### config.mk
export PLATFORM = asap7
export DESIGN_NAME = w4823_fir_cload
export DESIGN_NICKNAME = d
export VERILOG_FILES = /design/src/rtl/w4823_fir_pkg.sv /design/src/rtl/w4823_fir_cload.sv
export SDC_FILE = /design/constraint.sdc
export NUM_CORES = 1
export LEC_CHECK = 0
export ABC_AREA = 1
export BUFFER_PORTS_ARGS = -buffer_cell BUFx4_ASAP7_75t_R
export CORE_UTILIZATION = 45
export CORNER = WC
export DETAILED_ROUTE_END_ITERATION = 8
export GPL_TIMING_DRIVEN = 0
export HOLD_SLACK_MARGIN = 6.0
export PLACE_DENSITY = 0.68
export REMOVE_ABC_BUFFERS = 1
export SYNTH_ARGS = -nofsm -noshare
export SYNTH_HDL_FRONTEND = slang
export SYNTH_SLANG_ARGS = --single-unit
export TNS_END_PERCENT = 100
### constraint.sdc
# times in ps, capacitances in fF
create_clock -name clk -period 759 [get_ports clk]
set_input_delay 37.95 -clock clk [delete_from_list [all_inputs] [get_ports clk]]
set_output_delay 37.95 -clock clk [all_outputs]
set_load 0.5 [all_outputs]
### src/rtl/w4823_fir_pkg.sv
// Constants and state type shared between the W4823 FIR and its coefficient load sequencer.
package w4823_fir_pkg;

    localparam int unsigned N_TAPS = 64;
    localparam int unsigned CW     = 17;
    localparam int unsigned AW     = $clog2(N_TAPS);

    typedef enum logic [2:0] {
        StIdle,
        StWait,
        StWrite,
        StGap,
        StDone
    } cload_state_t;

endpackage

### src/rtl/w4823_fir_cload.sv
// Coefficient load sequencer: streams ntaps words into FIR coefficient addresses 0..ntaps-1,
// spacing writes by GAP idle cycles, with a done pulse and a sticky error on abort or bad length.
module w4823_fir_cload
    import w4823_fir_pkg::*;
#(
    parameter int unsigned N_TAPS = w4823_fir_pkg::N_TAPS,
    parameter int unsigned CW     = w4823_fir_pkg::CW,
    parameter int unsigned AW     = w4823_fir_pkg::AW,
    parameter int unsigned GAP    = 2
) (
    input  logic          clk,
    input  logic          rst,
    input  logic          start,
    input  logic [AW:0]   ntaps,
    input  logic          abort,
    input  logic [CW-1:0] s_data,
    input  logic          s_valid,
    output logic          s_ready,
    output logic [CW-1:0] cin,
    output logic [AW-1:0] caddr,
    output logic          cload,
    output logic          busy,
    output logic          done,
    output logic          err
);

    // Gap counter holds GAP-1 down to 0, so it needs clog2(GAP) bits (at least one).
    localparam int unsigned    GW       = (GAP < 2) ? 1 : $clog2(GAP);
    localparam logic [GW-1:0]  GAP_LOAD = GW'((GAP == 0) ? 0 : GAP - 1);
    localparam logic [AW:0]    MAX_N    = (AW + 1)'(N_TAPS);

    cload_state_t  r_state;
    logic [AW:0]   r_ntaps;
    logic [AW-1:0] r_addr;
    logic [GW-1:0] r_gap;
    logic [CW-1:0] r_cin;
    logic [AW-1:0] r_caddr;
    logic          r_cload;
    logic          r_busy;
    logic          r_done;
    logic          r_err;
    logic          w_last;

    // abort wins over a same-cycle handshake by withdrawing ready.
    assign s_ready = (r_state == StWait) && !abort;
    assign w_last  = ({1'b0, r_addr} == (r_ntaps - (AW + 1)'(1)));

    always_ff @(posedge clk or posedge rst) begin
        if (rst) begin
            r_state <= StIdle;
            r_ntaps <= '0;
            r_addr  <= '0;
            r_gap   <= '0;
            r_cin   <= '0;
            r_caddr <= '0;
            r_cload <= 1'b0;
            r_busy  <= 1'b0;
            r_done  <= 1'b0;
            r_err   <= 1'b0;
        end else begin
            r_cload <= 1'b0;
            r_done  <= 1'b0;
            if (abort && (r_state != StIdle)) begin
                r_state <= StIdle;
                r_busy  <= 1'b0;
                r_err   <= 1'b1;
            end else begin
                case (r_state)
                    StIdle: begin
                        if (start) begin
                            if ((ntaps == '0) || (ntaps > MAX_N)) begin
                                r_err <= 1'b1;
                            end else begin
                                r_err   <= 1'b0;
                                r_ntaps <= ntaps;
                                r_addr  <= '0;
                                r_busy  <= 1'b1;
                                r_state <= StWait;
                            end
                        end
                    end
                    StWait: begin
                        if (s_valid && s_ready) begin
                            r_cin   <= s_data;
                            r_caddr <= r_addr;
                            r_cload <= 1'b1;
                            r_state <= StWrite;
                        end
                    end
                    StWrite: begin
                        if (w_last) begin
                            r_busy  <= 1'b0;
                            r_done  <= 1'b1;
                            r_state <= StDone;
                        end else begin
                            r_addr <= r_addr + AW'(1);
                            if (GAP == 0) begin
                                r_state <= StWait;
                            end else begin
                                r_gap   <= GAP_LOAD;
                                r_state <= StGap;
                            end
                        end
                    end
                    StGap: begin
                        if (r_gap == '0) begin
                            r_state <= StWait;
                        end else begin
                            r_gap <= r_gap - GW'(1);
                        end
                    end
                    StDone: begin
                        r_state <= StIdle;
                    end
                    default: begin
                        r_state <= StIdle;
                    end
                endcase
            end
        end
    end

    assign cin   = r_cin;
    assign caddr = r_caddr;
    assign cload = r_cload;
    assign busy  = r_busy;
    assign done  = r_done;
    assign err   = r_err;

endmodule

==> metrics, run 1 <==
status=finished, final reports clean; largest net degree at the start of global routing=22; clk_skew=7.897 ps; leakage=519.9 nW; worst hold start=s_data[0]; remaining routing DRC violations=0; area leader, netlist=DFFASRHQNx1; DR WL M4=53 um; Die Wd=11.19 um; Layout Nets=about 460; Remaining Overflow, GRT=0; largest family of logic cells by synthesized area=simple AND/OR/NAND/NOR gates; slew margin rel.=0.5021; die span in y=~11 um; Worst EP required=about 810 ps; Root Buffer=BUFx2; CP Capture Type=flop; synthesis-to-layout area growth=33.83%; power density cells=5495 nW/um2; post-DP HPWL=517.1 um; Max-Cap Viols=0; hold path cells=3; CTS Sinks=44; final count of negative-setup-slack endpoints=0; Slew Limit Fails=0; vias=2679; post-route setup TNS=0 ps; distinct cell type count after synthesis=21; # H-tree levels=2; die area=around 130 um2; Mapped Area=roughly 38 um2; number of buffers created by CTS=5; Simple-Gate Fraction of Synth Area=0.2988; total I/O pin count=57; Max clock buf depth=2; layout cell share with drive strength beyond 1=0.2704; first-pass GRT wire length=1113 um; Post-synth top cells=57 x INVx1, 45 x NOR2x1, 44 x DFFASRHQNx1; sequential share of the synthesized area=0.4388; maximum vdd ir drop=1665 uV; RSZ-0062 raised after global routing=no; Ant. Diodes=0; Fin. Hold Viols=0; Max Fclk=1.920 GHz; Setup crit start=r_ntaps[1]; M3 WL post-DR=304 um; WL/cell=between 1 and 1.5 um; WL M2=~270 um; cts repair resizes=0; Register Area=16.68 um2; synth warn=1; top-area cell type share of the netlist area=0.4388; most used flip-flop cell after synthesis=DFFASRHQNx1; vias in the first global route=between 2000 and 3000; most common cell in the synthesized netlist=INVx1; post-synthesis compound-gate area fraction=0.1672; final worst-path cycle share=0.6861; DRT iter0 DRCs=between 40 and 50; core box area=81.31 um2; fillers=460; post-synthesis async set-or-reset flop share=1.000; critical setup path kind=reg -> reg; Worst R2R Start=r_ntaps[1]; Multi-input gate area=18.36 um2; minimum clock period=520.7 ps; critical path fanouts, max=6; Post-Syn Instances=295; Worst setup SP type=flop; CTS tree=built; WP data arrival=roughly 580 ps; gr usage total=0.06708; clock-pin slew on the worst setup and hold paths=62 ps; worst skew pair latency=82 ps; Worst R2R Path Depth=9; Placer Congestion=0.5021; post-synthesis adder-cell area fraction=0; remaining antenna violation count after routing=0; port buffer count=56; Std-Cell Rows=33; hold crit path type=in -> reg; post-synthesis xor/xnor area fraction=0.01688; Starting Density=0.4675; mean post-synth cell area=0.1288 um2; DR vias/cell=5.412; fin util=0.6256; First-pass DRT Iterations=3; Synth area leaders=DFFASRHQNx1 44%, NOR2x1 10%, NAND2x1 8.5%, AO21x1 7.6%, INVx1 6.6%; WL final=~640 um; register bit total from synthesis=44; worst slew pin tran=around 160 ps
worst max-delay path, stage by stage, from the launching register on:
cell         delay (ps)
DFFASRHQNx1         137
NAND2x2              54
NOR2x2               39
NAND3x1              37
NAND2x1              22
XOR2x2               53
NOR3x1               33
AOI21x1              65
NAND2x1              28
NAND2x1              21
per-stage QoR:
stage	worst slack [ps]	hold slack (ps)	std cells	area (um2)	power [mW]
final	238.3	11.74	495	50.87	0.2795
after global routing	213.7	6.172	495	50.87	0.2930
after CTS	237.1	9.742	495	50.87	0.2820
after detailed placement	245.3	68.42	460	48.19	0.2524
after global placement	144.3	86.20	454	47.09	0.2487
after floorplan	204.1	48.55	332	39.45	0.2104
final timing paths:
check	end	slack [ps]
hold / removal	cin[0]	12
hold reg to reg	r_gap	97
setup reg to reg	r_addr[1]	238
min in group asynchronous	cin[14]	20
setup / recovery	r_addr[1]	238
max in group asynchronous	busy	643
power breakdown:
part | total [mW] | internal (mW) | switching, mW
combinational | 0.157 | 0.0794 | 0.0774
clock | 0.0282 | 0.0111 | 0.0171
sequential | 0.0942 | 0.0769 | 0.0171
total | 0.280 | 0.167 | 0.112
layout make-up:
type,count,share of cell area
timing repair buffer,89,0.1723
tap,66,0.03783
inverter,57,0.04930
clock buffer,7,0.01261
sequential,44,0.3279
multi-input combinational,187,0.3608
clock inverter,1,0.001433
tie,44,0.03783
kinds of logic after synthesis:
group,after synthesis
buf+inv,63
xor+xnor,4
other cells,1
flops,44
compound gates,63
simple gates,120
routing by layer:
metal / global-route usage / part of all wire
M3: 0.1354 / 0.47
M5: 0.01989 / 0.031
M4: 0.02435 / 0.082
M7: 0 / 0
M6: 0 / 0
M2: 0.1481 / 0.41
placed cells by master (no fill, tap or decap), drive strengths merged:
cell type  netlist  final
BUF              6     96
INV             57     58
NOR2            46     46
DFFASRHQN       44     44
TIEHI            1     44
NAND2           39     39
AO21            33     33
OAI21           21     21
AND3            17     17
AND2             8      8
AOI21            7      7
NOR3             4      4
NAND3            4      4
XOR2             4      4
OA21             2      2
AND5             1      1
OR3              1      1
what timing repair did:
action	in CTS	in global routing
setup buffers	0	0
hold buffers	27	0
endpoints found under the hold margin	31	0
flip-flops by register name, summed over array words and instances, names as in the netlist:
| name | cells |
|---|---|
| r_state | 3 |
| r_gap | 1 |
| busy | 1 |
| r_addr | 6 |
| done | 1 |
| caddr | 6 |
| cload | 1 |
| cin | 17 |
| err | 1 |
| r_ntaps | 7 |
(Power assumes the default switching activity.)
==> run 2: changes to the inputs <==
- ABC_AREA: 1 -> 0
- PLACE_DENSITY: 0.68 -> 0.71
- clock period: 759 -> 460 ps (I/O delays scaled with it)
==> run 2 against run 1 <==
  * Sequential cell count stayed put
  * Utilization up 0.30 points
  * Die area is 5.8% lower
==> metrics, run 2 <==
First-pass DRT Iterations=4 (+1); die span in y=10.86 um (-2.9%); Register Area=16.68 um2 (unchanged); Multi-input gate area=15.48 um2 (-16%); core box area=76.05 um2 (-6.5%); number of buffers created by CTS=5 (unchanged); clock-pin slew on the worst setup and hold paths=58 ps (-3 ps); Max clock buf depth=2 (unchanged); minimum clock period=456.8 ps (-63.94 ps); CTS tree=built; post-synthesis async set-or-reset flop share=1.000 (unchanged); Layout Nets=413 (-9.6%); total I/O pin count=57 (unchanged); critical setup path kind=reg -> reg; Setup crit start=r_ntaps[4]; worst hold start=s_data[16]; fillers=436 (-5.2%); Int Pwr=0.2821 mW (+68%); Ant. Diodes=0 (unchanged); area leader, netlist=DFFASRHQNx1; leakage=480.0 nW (-7.7%); placed cell area=43.78 um2 (-9.1%); first-pass GRT wire length=1172 um (+5.3%); commonest cells after routing, fill and taps aside=56 x BUFx4, 45 x BUFx2, 44 x DFFASRHQNx1, 44 x TIEHIx1, 42 x INVx1; synth warn=1 (unchanged); Root Buffer=BUFx2; Net Sw Frac=0.3175 (-0.08153); sequential power share=0.395 (+0.058); WL final=715 um (+11%); post-route cell area=47.81 um2 (-6.0%); maximum vdd ir drop=2497 uV (+50%); slack of the critical path=3.222 ps (-235.1 ps); Worst R2R Start=r_ntaps[4]; register bit total from synthesis=44 (unchanged); top-area cell type share of the netlist area=0.4721 (+0.03332); vias in the first global route=2505 (-5.0%); CTS Sinks=44 (unchanged); worst skew pair latency=82 ps (about the same); Worst setup SP type=flop; RSZ-0062 raised after global routing=yes; largest net degree at the start of global routing=26 (+18%); # H-tree levels=2 (unchanged); Worst R2R Path Depth=7 (-2); final worst-path cycle share=0.9930 (+0.3069); worst slew pin tran=268.7 ps (+109.3 ps); status=finished, final reports clean; WL/cell=1.596 um (+23%); Net Sw Power=0.1315 mW (+18%); clk_skew=9.262 ps (+1.365 ps); most used flip-flop cell after synthesis=DFFASRHQNx1; slew margin rel.=0.1604 (-0.3416); R2R Setup Slk=3 ps (-235 ps); Fin. Hold Viols=0 (unchanged); Clk network pwr share=0.106 (+0.005); Mapped Area=35.33 um2 (-7.1%); hold crit path type=in -> reg; power density cells=8662 nW/um2 (+58%); distinct cell type count after synthesis=30 (+43%); synthesis-to-layout area growth=35.33%; layout cell share with drive strength beyond 1=0.4401 (+0.1697); final count of negative-setup-slack endpoints=0 (unchanged); CP Capture Type=flop; WHS=9.100 ps (-2.638 ps); Max Fclk=2.189 GHz (+14%); vias=2769 (+3.4%); Placer Congestion=0.5017 (about the same); pre-CTS setup slack=-144.3 ps (-389.7 ps); r2r endpoint=r_addr[3]; combinational share of power=0.498 (-0.064); WP data arrival=512 ps (-63 ps); Setup crit end=r_addr[3]; Worst EP required=515 ps (-298 ps); remaining antenna violation count after routing=0 (unchanged); port buffer count=56 (unchanged); post-DP HPWL=471.3 um (-8.9%); max reg flops=17 (unchanged); DR vias/cell=6.181 (+14%); Starting Density=0.4645 (-0.002923); Remaining Overflow, GRT=0 (unchanged); Post-Syn Instances=249 (-16%); gr usage total=0.07410 (+0.007015); Die Wd=10.86 um (-2.9%); Post-synth top cells=44 x DFFASRHQNx1, 44 x INVx1, 32 x OA21x2; Std-Cell Rows=32 (-3.0%); mean post-synth cell area=0.1419 um2 (+10%); die area=117.9 um2 (-5.8%); Synth area leaders=DFFASRHQNx1 47%, OA21x2 9.2%, OR3x1 7.2%, INVx1 5.4%, NAND2x1 2.7%; Max-Cap Viols=0 (unchanged); critical path fanouts, max=7 (+1); commonest non-fill, non-tap cell in the layout=BUFx4; Slew Limit Fails=0 (unchanged); remaining routing DRC violations=0 (unchanged); sequential share of the synthesized area=0.4721 (+0.03332); DRT iter0 DRCs=41 (-8.9%)
==> run 2: area by class of cell <==
type                    count  area share
flip-flops and latches     44      0.3489
multi-input cells         145      0.3239
repair buffers             99      0.1924
inverters                  45     0.04209
tie cells                  44     0.04026
well taps                  64     0.03904
clock buffers               7     0.01342
==> run 2: cells by family (layout without fill, tap and decap cells) <==
group,after synthesis,after routing,share of synthesized area
other,1,44,0.001238
XOR/XNOR,10,10,0.04664
AO/OA/AOI/OAI,56,57,0.1750
AND/OR/NAND/NOR,77,78,0.2068
flip-flops,44,44,0.4721
buffers and inverters,61,151,0.09823
==> run 2: worst min-delay path by stage <==
stage	to	cells after the start	slack [ps]
2_1_floorplan	r_ntaps[6]	1	34
6_report	cin[16]	3	9
5_1_grt	cin[4]	3	6
3_5_place_dp	cin[3]	2	58
4_1_cts	cin[14]	3	7
3_3_place_gp	r_ntaps[6]	2	74
==> run 2: stage by stage <==
stage | std cells | util | total power, mW | setup TNS [ps]
2_1_floorplan | 276 | - | 0.2950 | -1324
3_3_place_gp | 396 | 0.5694 | 0.3606 | -3605
3_5_place_dp | 398 | 0.5757 | 0.3630 | -3587
4_1_cts | 436 | 0.6169 | 0.4140 | 0
5_1_grt | 448 | 0.6286 | 0.4308 | -9.442
6_report | 448 | 0.6286 | 0.4141 | 0
==> run 2: power groups by stage <==
stage                     Sequential (mW)  Clock (mW)  Combinational [mW]
after floorplan                     0.166           0               0.129
after global placement              0.170           0               0.191
after detailed placement            0.170           0               0.193
after CTS                           0.164      0.0446               0.206
after global routing                0.166      0.0467               0.218
final                               0.164      0.0441               0.206
==> run 2: critical path: stages (launching register included) <==
cell and delay (ps):
DFFASRHQNx1 123, XOR2x2 64, XNOR2x2 52, AND3x1 27, OA211x2 77, BUFx3 39, NOR3x1 15, AO221x1 31
==> run 2: routing by layer <==
metal | GRT usage | up-vias | wire [um]
M1 | - | 1049 | -
M2 | 0.1715 | 1520 | 285
M3 | 0.1458 | 170 | 349
M4 | 0.02508 | 30 | 57
M5 | 0.02014 | 0 | 22
M6 | 0 | 0 | 0
M7 | 0 | - | 0
==> run 2: repair_timing <==
item / in CTS / in global routing
endpoints found under the setup margin: 41 / 26
pin swaps: 2 / 5
hold buffers: 19 / 12
hold endpoints to repair: 20 / 12
gates cloned: 2 / 0
setup buffers: 10 / 0
resized for setup: 3 / 1
==> run 3: changes to the inputs <==
- CELL_PAD_IN_SITES_DETAIL_PLACEMENT: unset -> 0
- CELL_PAD_IN_SITES_GLOBAL_PLACEMENT: unset -> 1
- CORE_UTILIZATION: 45 -> 44
- PLACE_DENSITY: 0.71 -> unset
- PLACE_DENSITY_LB_ADDON: unset -> 0.1
- clock period: 460 -> 495 ps (I/O delays scaled with it)
==> run 3 against run 2 <==
  * Sequential cell count is the same
  * Final cell count shrank 0.45%
  * Utilization shrank 1.1 points
  * Non-clock buffer count shrank 2
  * Worst hold slack gained 1.6 ps
  * Sequential power shrank 6%
  * Sequential share of layout area grew 0.19 points
  * Largest power group unchanged
  * Critical endpoint is now r_addr[2]
  * Clock-buffer cell count is the same
  * Maximum frequency shrank 4.1%
  * Via count shrank 2.6%
  * Routed wire length shrank 3.8%
  * Largest cell class unchanged
==> metrics, run 3 (synthesis gave the netlist of run 2 again) <==
status=finished, final reports clean; Max-Cap Viols=0 (unchanged); commonest cells after routing, fill and taps aside=56 x BUFx4, 45 x BUFx2, 44 x DFFASRHQNx1, 44 x TIEHIx1, 43 x INVx1; WL final=688 um (-3.8%); final worst-path cycle share=0.9622 (-0.03079); placed cell area=43.75 um2 (about the same); Starting Density=0.4589 (-0.005630); post-route cell area=47.55 um2 (-0.55%); die area=120.1 um2 (+1.9%); Register Area=16.68 um2 (unchanged); largest net degree at the start of global routing=26 (unchanged); post-DP HPWL=484.8 um (+2.9%); remaining routing DRC violations=0 (unchanged); CTS tree=built; WL M2=274 um (-3.9%); M4 GRT Util=0.02127 (-0.003806); first-pass GRT wire length=1133 um (-3.3%); fin util=0.6176 (-0.01103); vias in the first global route=2444 (-2.4%); total I/O pin count=57 (unchanged); Slew Limit Fails=0 (unchanged); RSZ-0062 raised after global routing=no; worst skew pair latency=84 ps (+2 ps); Worst EP required=578 ps (+63 ps); Die Wd=10.96 um (+0.92%); slew margin rel.=0.1618 (+0.001403); fillers=430 (-1.4%); GR Layer Usage M3=0.1366 (-0.009238); hold crit path type=in -> reg; gr usage total=0.07095 (-0.003152); M3 WL post-DR=341 um (-2.3%); Fin. Hold Viols=0 (unchanged); Top delay family on crit path=compound AO/OA/AOI/OAI gates; R2R Setup Slk=19 ps (+15 ps); Slowest cell on crit path=DFFASRHQNx1; die span in y=10.96 um (+0.92%); CP cell instances=XOR2x2 -> XNOR2x2 -> AND3x1 -> OA211x2 -> OR4x1 -> AO32x1; leakage=469.0 nW (-2.3%); commonest non-fill, non-tap cell in the layout=BUFx4; port buffer count=56 (unchanged); post-route setup TNS=0 ps (unchanged); number of buffers created by CTS=5 (unchanged); DR WL M4=45 um (-21%); remaining antenna violation count after routing=0 (unchanged); critical setup path kind=reg -> reg; Ant. Diodes=0 (unchanged); power density cells=8062 nW/um2 (-6.9%); WP data arrival=560 ps (+48 ps); clk_skew=10.38 ps (+1.115 ps); critical path fanouts, max=14 (+7); Layout Nets=410 (-0.73%); layout cell share with drive strength beyond 1=0.4346 (-0.005549); gr busiest metal=M2; WL/cell=1.543 um (-3.3%); worst hold start=start; final count of negative-setup-slack endpoints=0 (unchanged); core box area=76.98 um2 (+1.2%); Buf/Inv on CP=0 (-1); synthesis-to-layout area growth=34.59%; CTS Sinks=44 (unchanged); Max clock buf depth=2 (unchanged); DRT iter0 DRCs=54 (+32%); # H-tree levels=2 (unchanged); max reg flops=17 (unchanged); M2 global-route usage=0.1657 (-0.005805); First-pass DRT Iterations=4 (unchanged); minimum clock period=476.3 ps (+19.51 ps); Std-Cell Rows=32 (unchanged); CP peak stage delay=132 ps (+8 ps); Multi-input gate area=15.37 um2 (-0.75%); Root Buffer=BUFx2; DR vias/cell=6.045 (-2.2%); Worst R2R Start=r_addr[4]; Remaining Overflow, GRT=0 (unchanged); maximum vdd ir drop=1801 uV (-28%); Setup crit start=r_addr[4]; CP Capture Type=flop; Max Fclk=2.100 GHz (-4.1%); final cell count without fillers=446 (-0.45%); Placer Congestion=0.5094 (+1.5%); worst slew pin tran=268.2 ps (-0.4490 ps); Placed Instances=398 (unchanged); vias=2696 (-2.6%); Worst setup SP type=flop; clock-pin slew on the worst setup and hold paths=62 ps (+3 ps)
==> run 3: cell types whose count changed in the layout (fill, tap and decap cells not counted), sizes merged <==
cell / before / now
OA211: 6 / 5
BUF: 106 / 104
INV: 45 / 46
==> run 3: per-layer routing <==
metal  share of wire  vias up
M7                 0        -
M6                 0        0
M5             0.038        0
M4             0.065       37
M3              0.50      141
M2              0.40     1477
M1                 -     1041
==> run 3: stage by stage <==
stage	power [mW]	setup slack [ps]	hold slack (ps)
2_1_floorplan	0.2742	-21.45	35.35
3_3_place_gp	0.3352	-111.6	76.10
3_5_place_dp	0.3371	-115.3	63.82
4_1_cts	0.3839	7.178	7.375
5_1_grt	0.3981	2.322	8.356
6_report	0.3833	18.71	10.73
==> run 3: report_power, final <==
part	leakage, nW	switching, mW	internal [mW]
clock network	11.0	0.0265	0.0170
logic	352	0.0711	0.114
registers	106	0.0241	0.130
==> run 3: final timing paths <==
check / end / cells past startpoint
setup / recovery: r_addr[2] / 6
hold / removal: r_ntaps[6] / 4
setup reg to reg: r_addr[2] / 6
hold reg to reg: caddr[2] / 2
max in group asynchronous: cin[12] / 6
min in group asynchronous: r_ntaps[5] / 4
==> run 3: layout make-up <==
class | instances | area share
multi-input combinational | 144 | 0.3232
inverter | 45 | 0.04201
clock buffer | 7 | 0.01349
sequential | 44 | 0.3508
clock inverter | 1 | 0.001533
tie | 44 | 0.04048
tap | 64 | 0.03925
timing repair buffer | 97 | 0.1892
==> run 3: timing repair <==
| item | 4_1_cts | 5_1_grt |
|---|---|---|
| cloned | 1 | 0 |
| endpoints found under the setup margin | 27 | 5 |
| gates resized for setup | 2 | 1 |
| setup buffers | 1 | 3 |
| endpoints found under the hold margin | 37 | 4 |
| hold buffers | 31 | 4 |
| pin swaps | 1 | 1 |
==> run 3: worst reg2reg max path: cells and delay by family (launching register included) <==
kind                      cells  stage delay (ps)
AOI/OAI and AO/OA             2              136
xor gates and xnor gates      2              118
DFF                           1              132
and+or+nand+nor               2               91
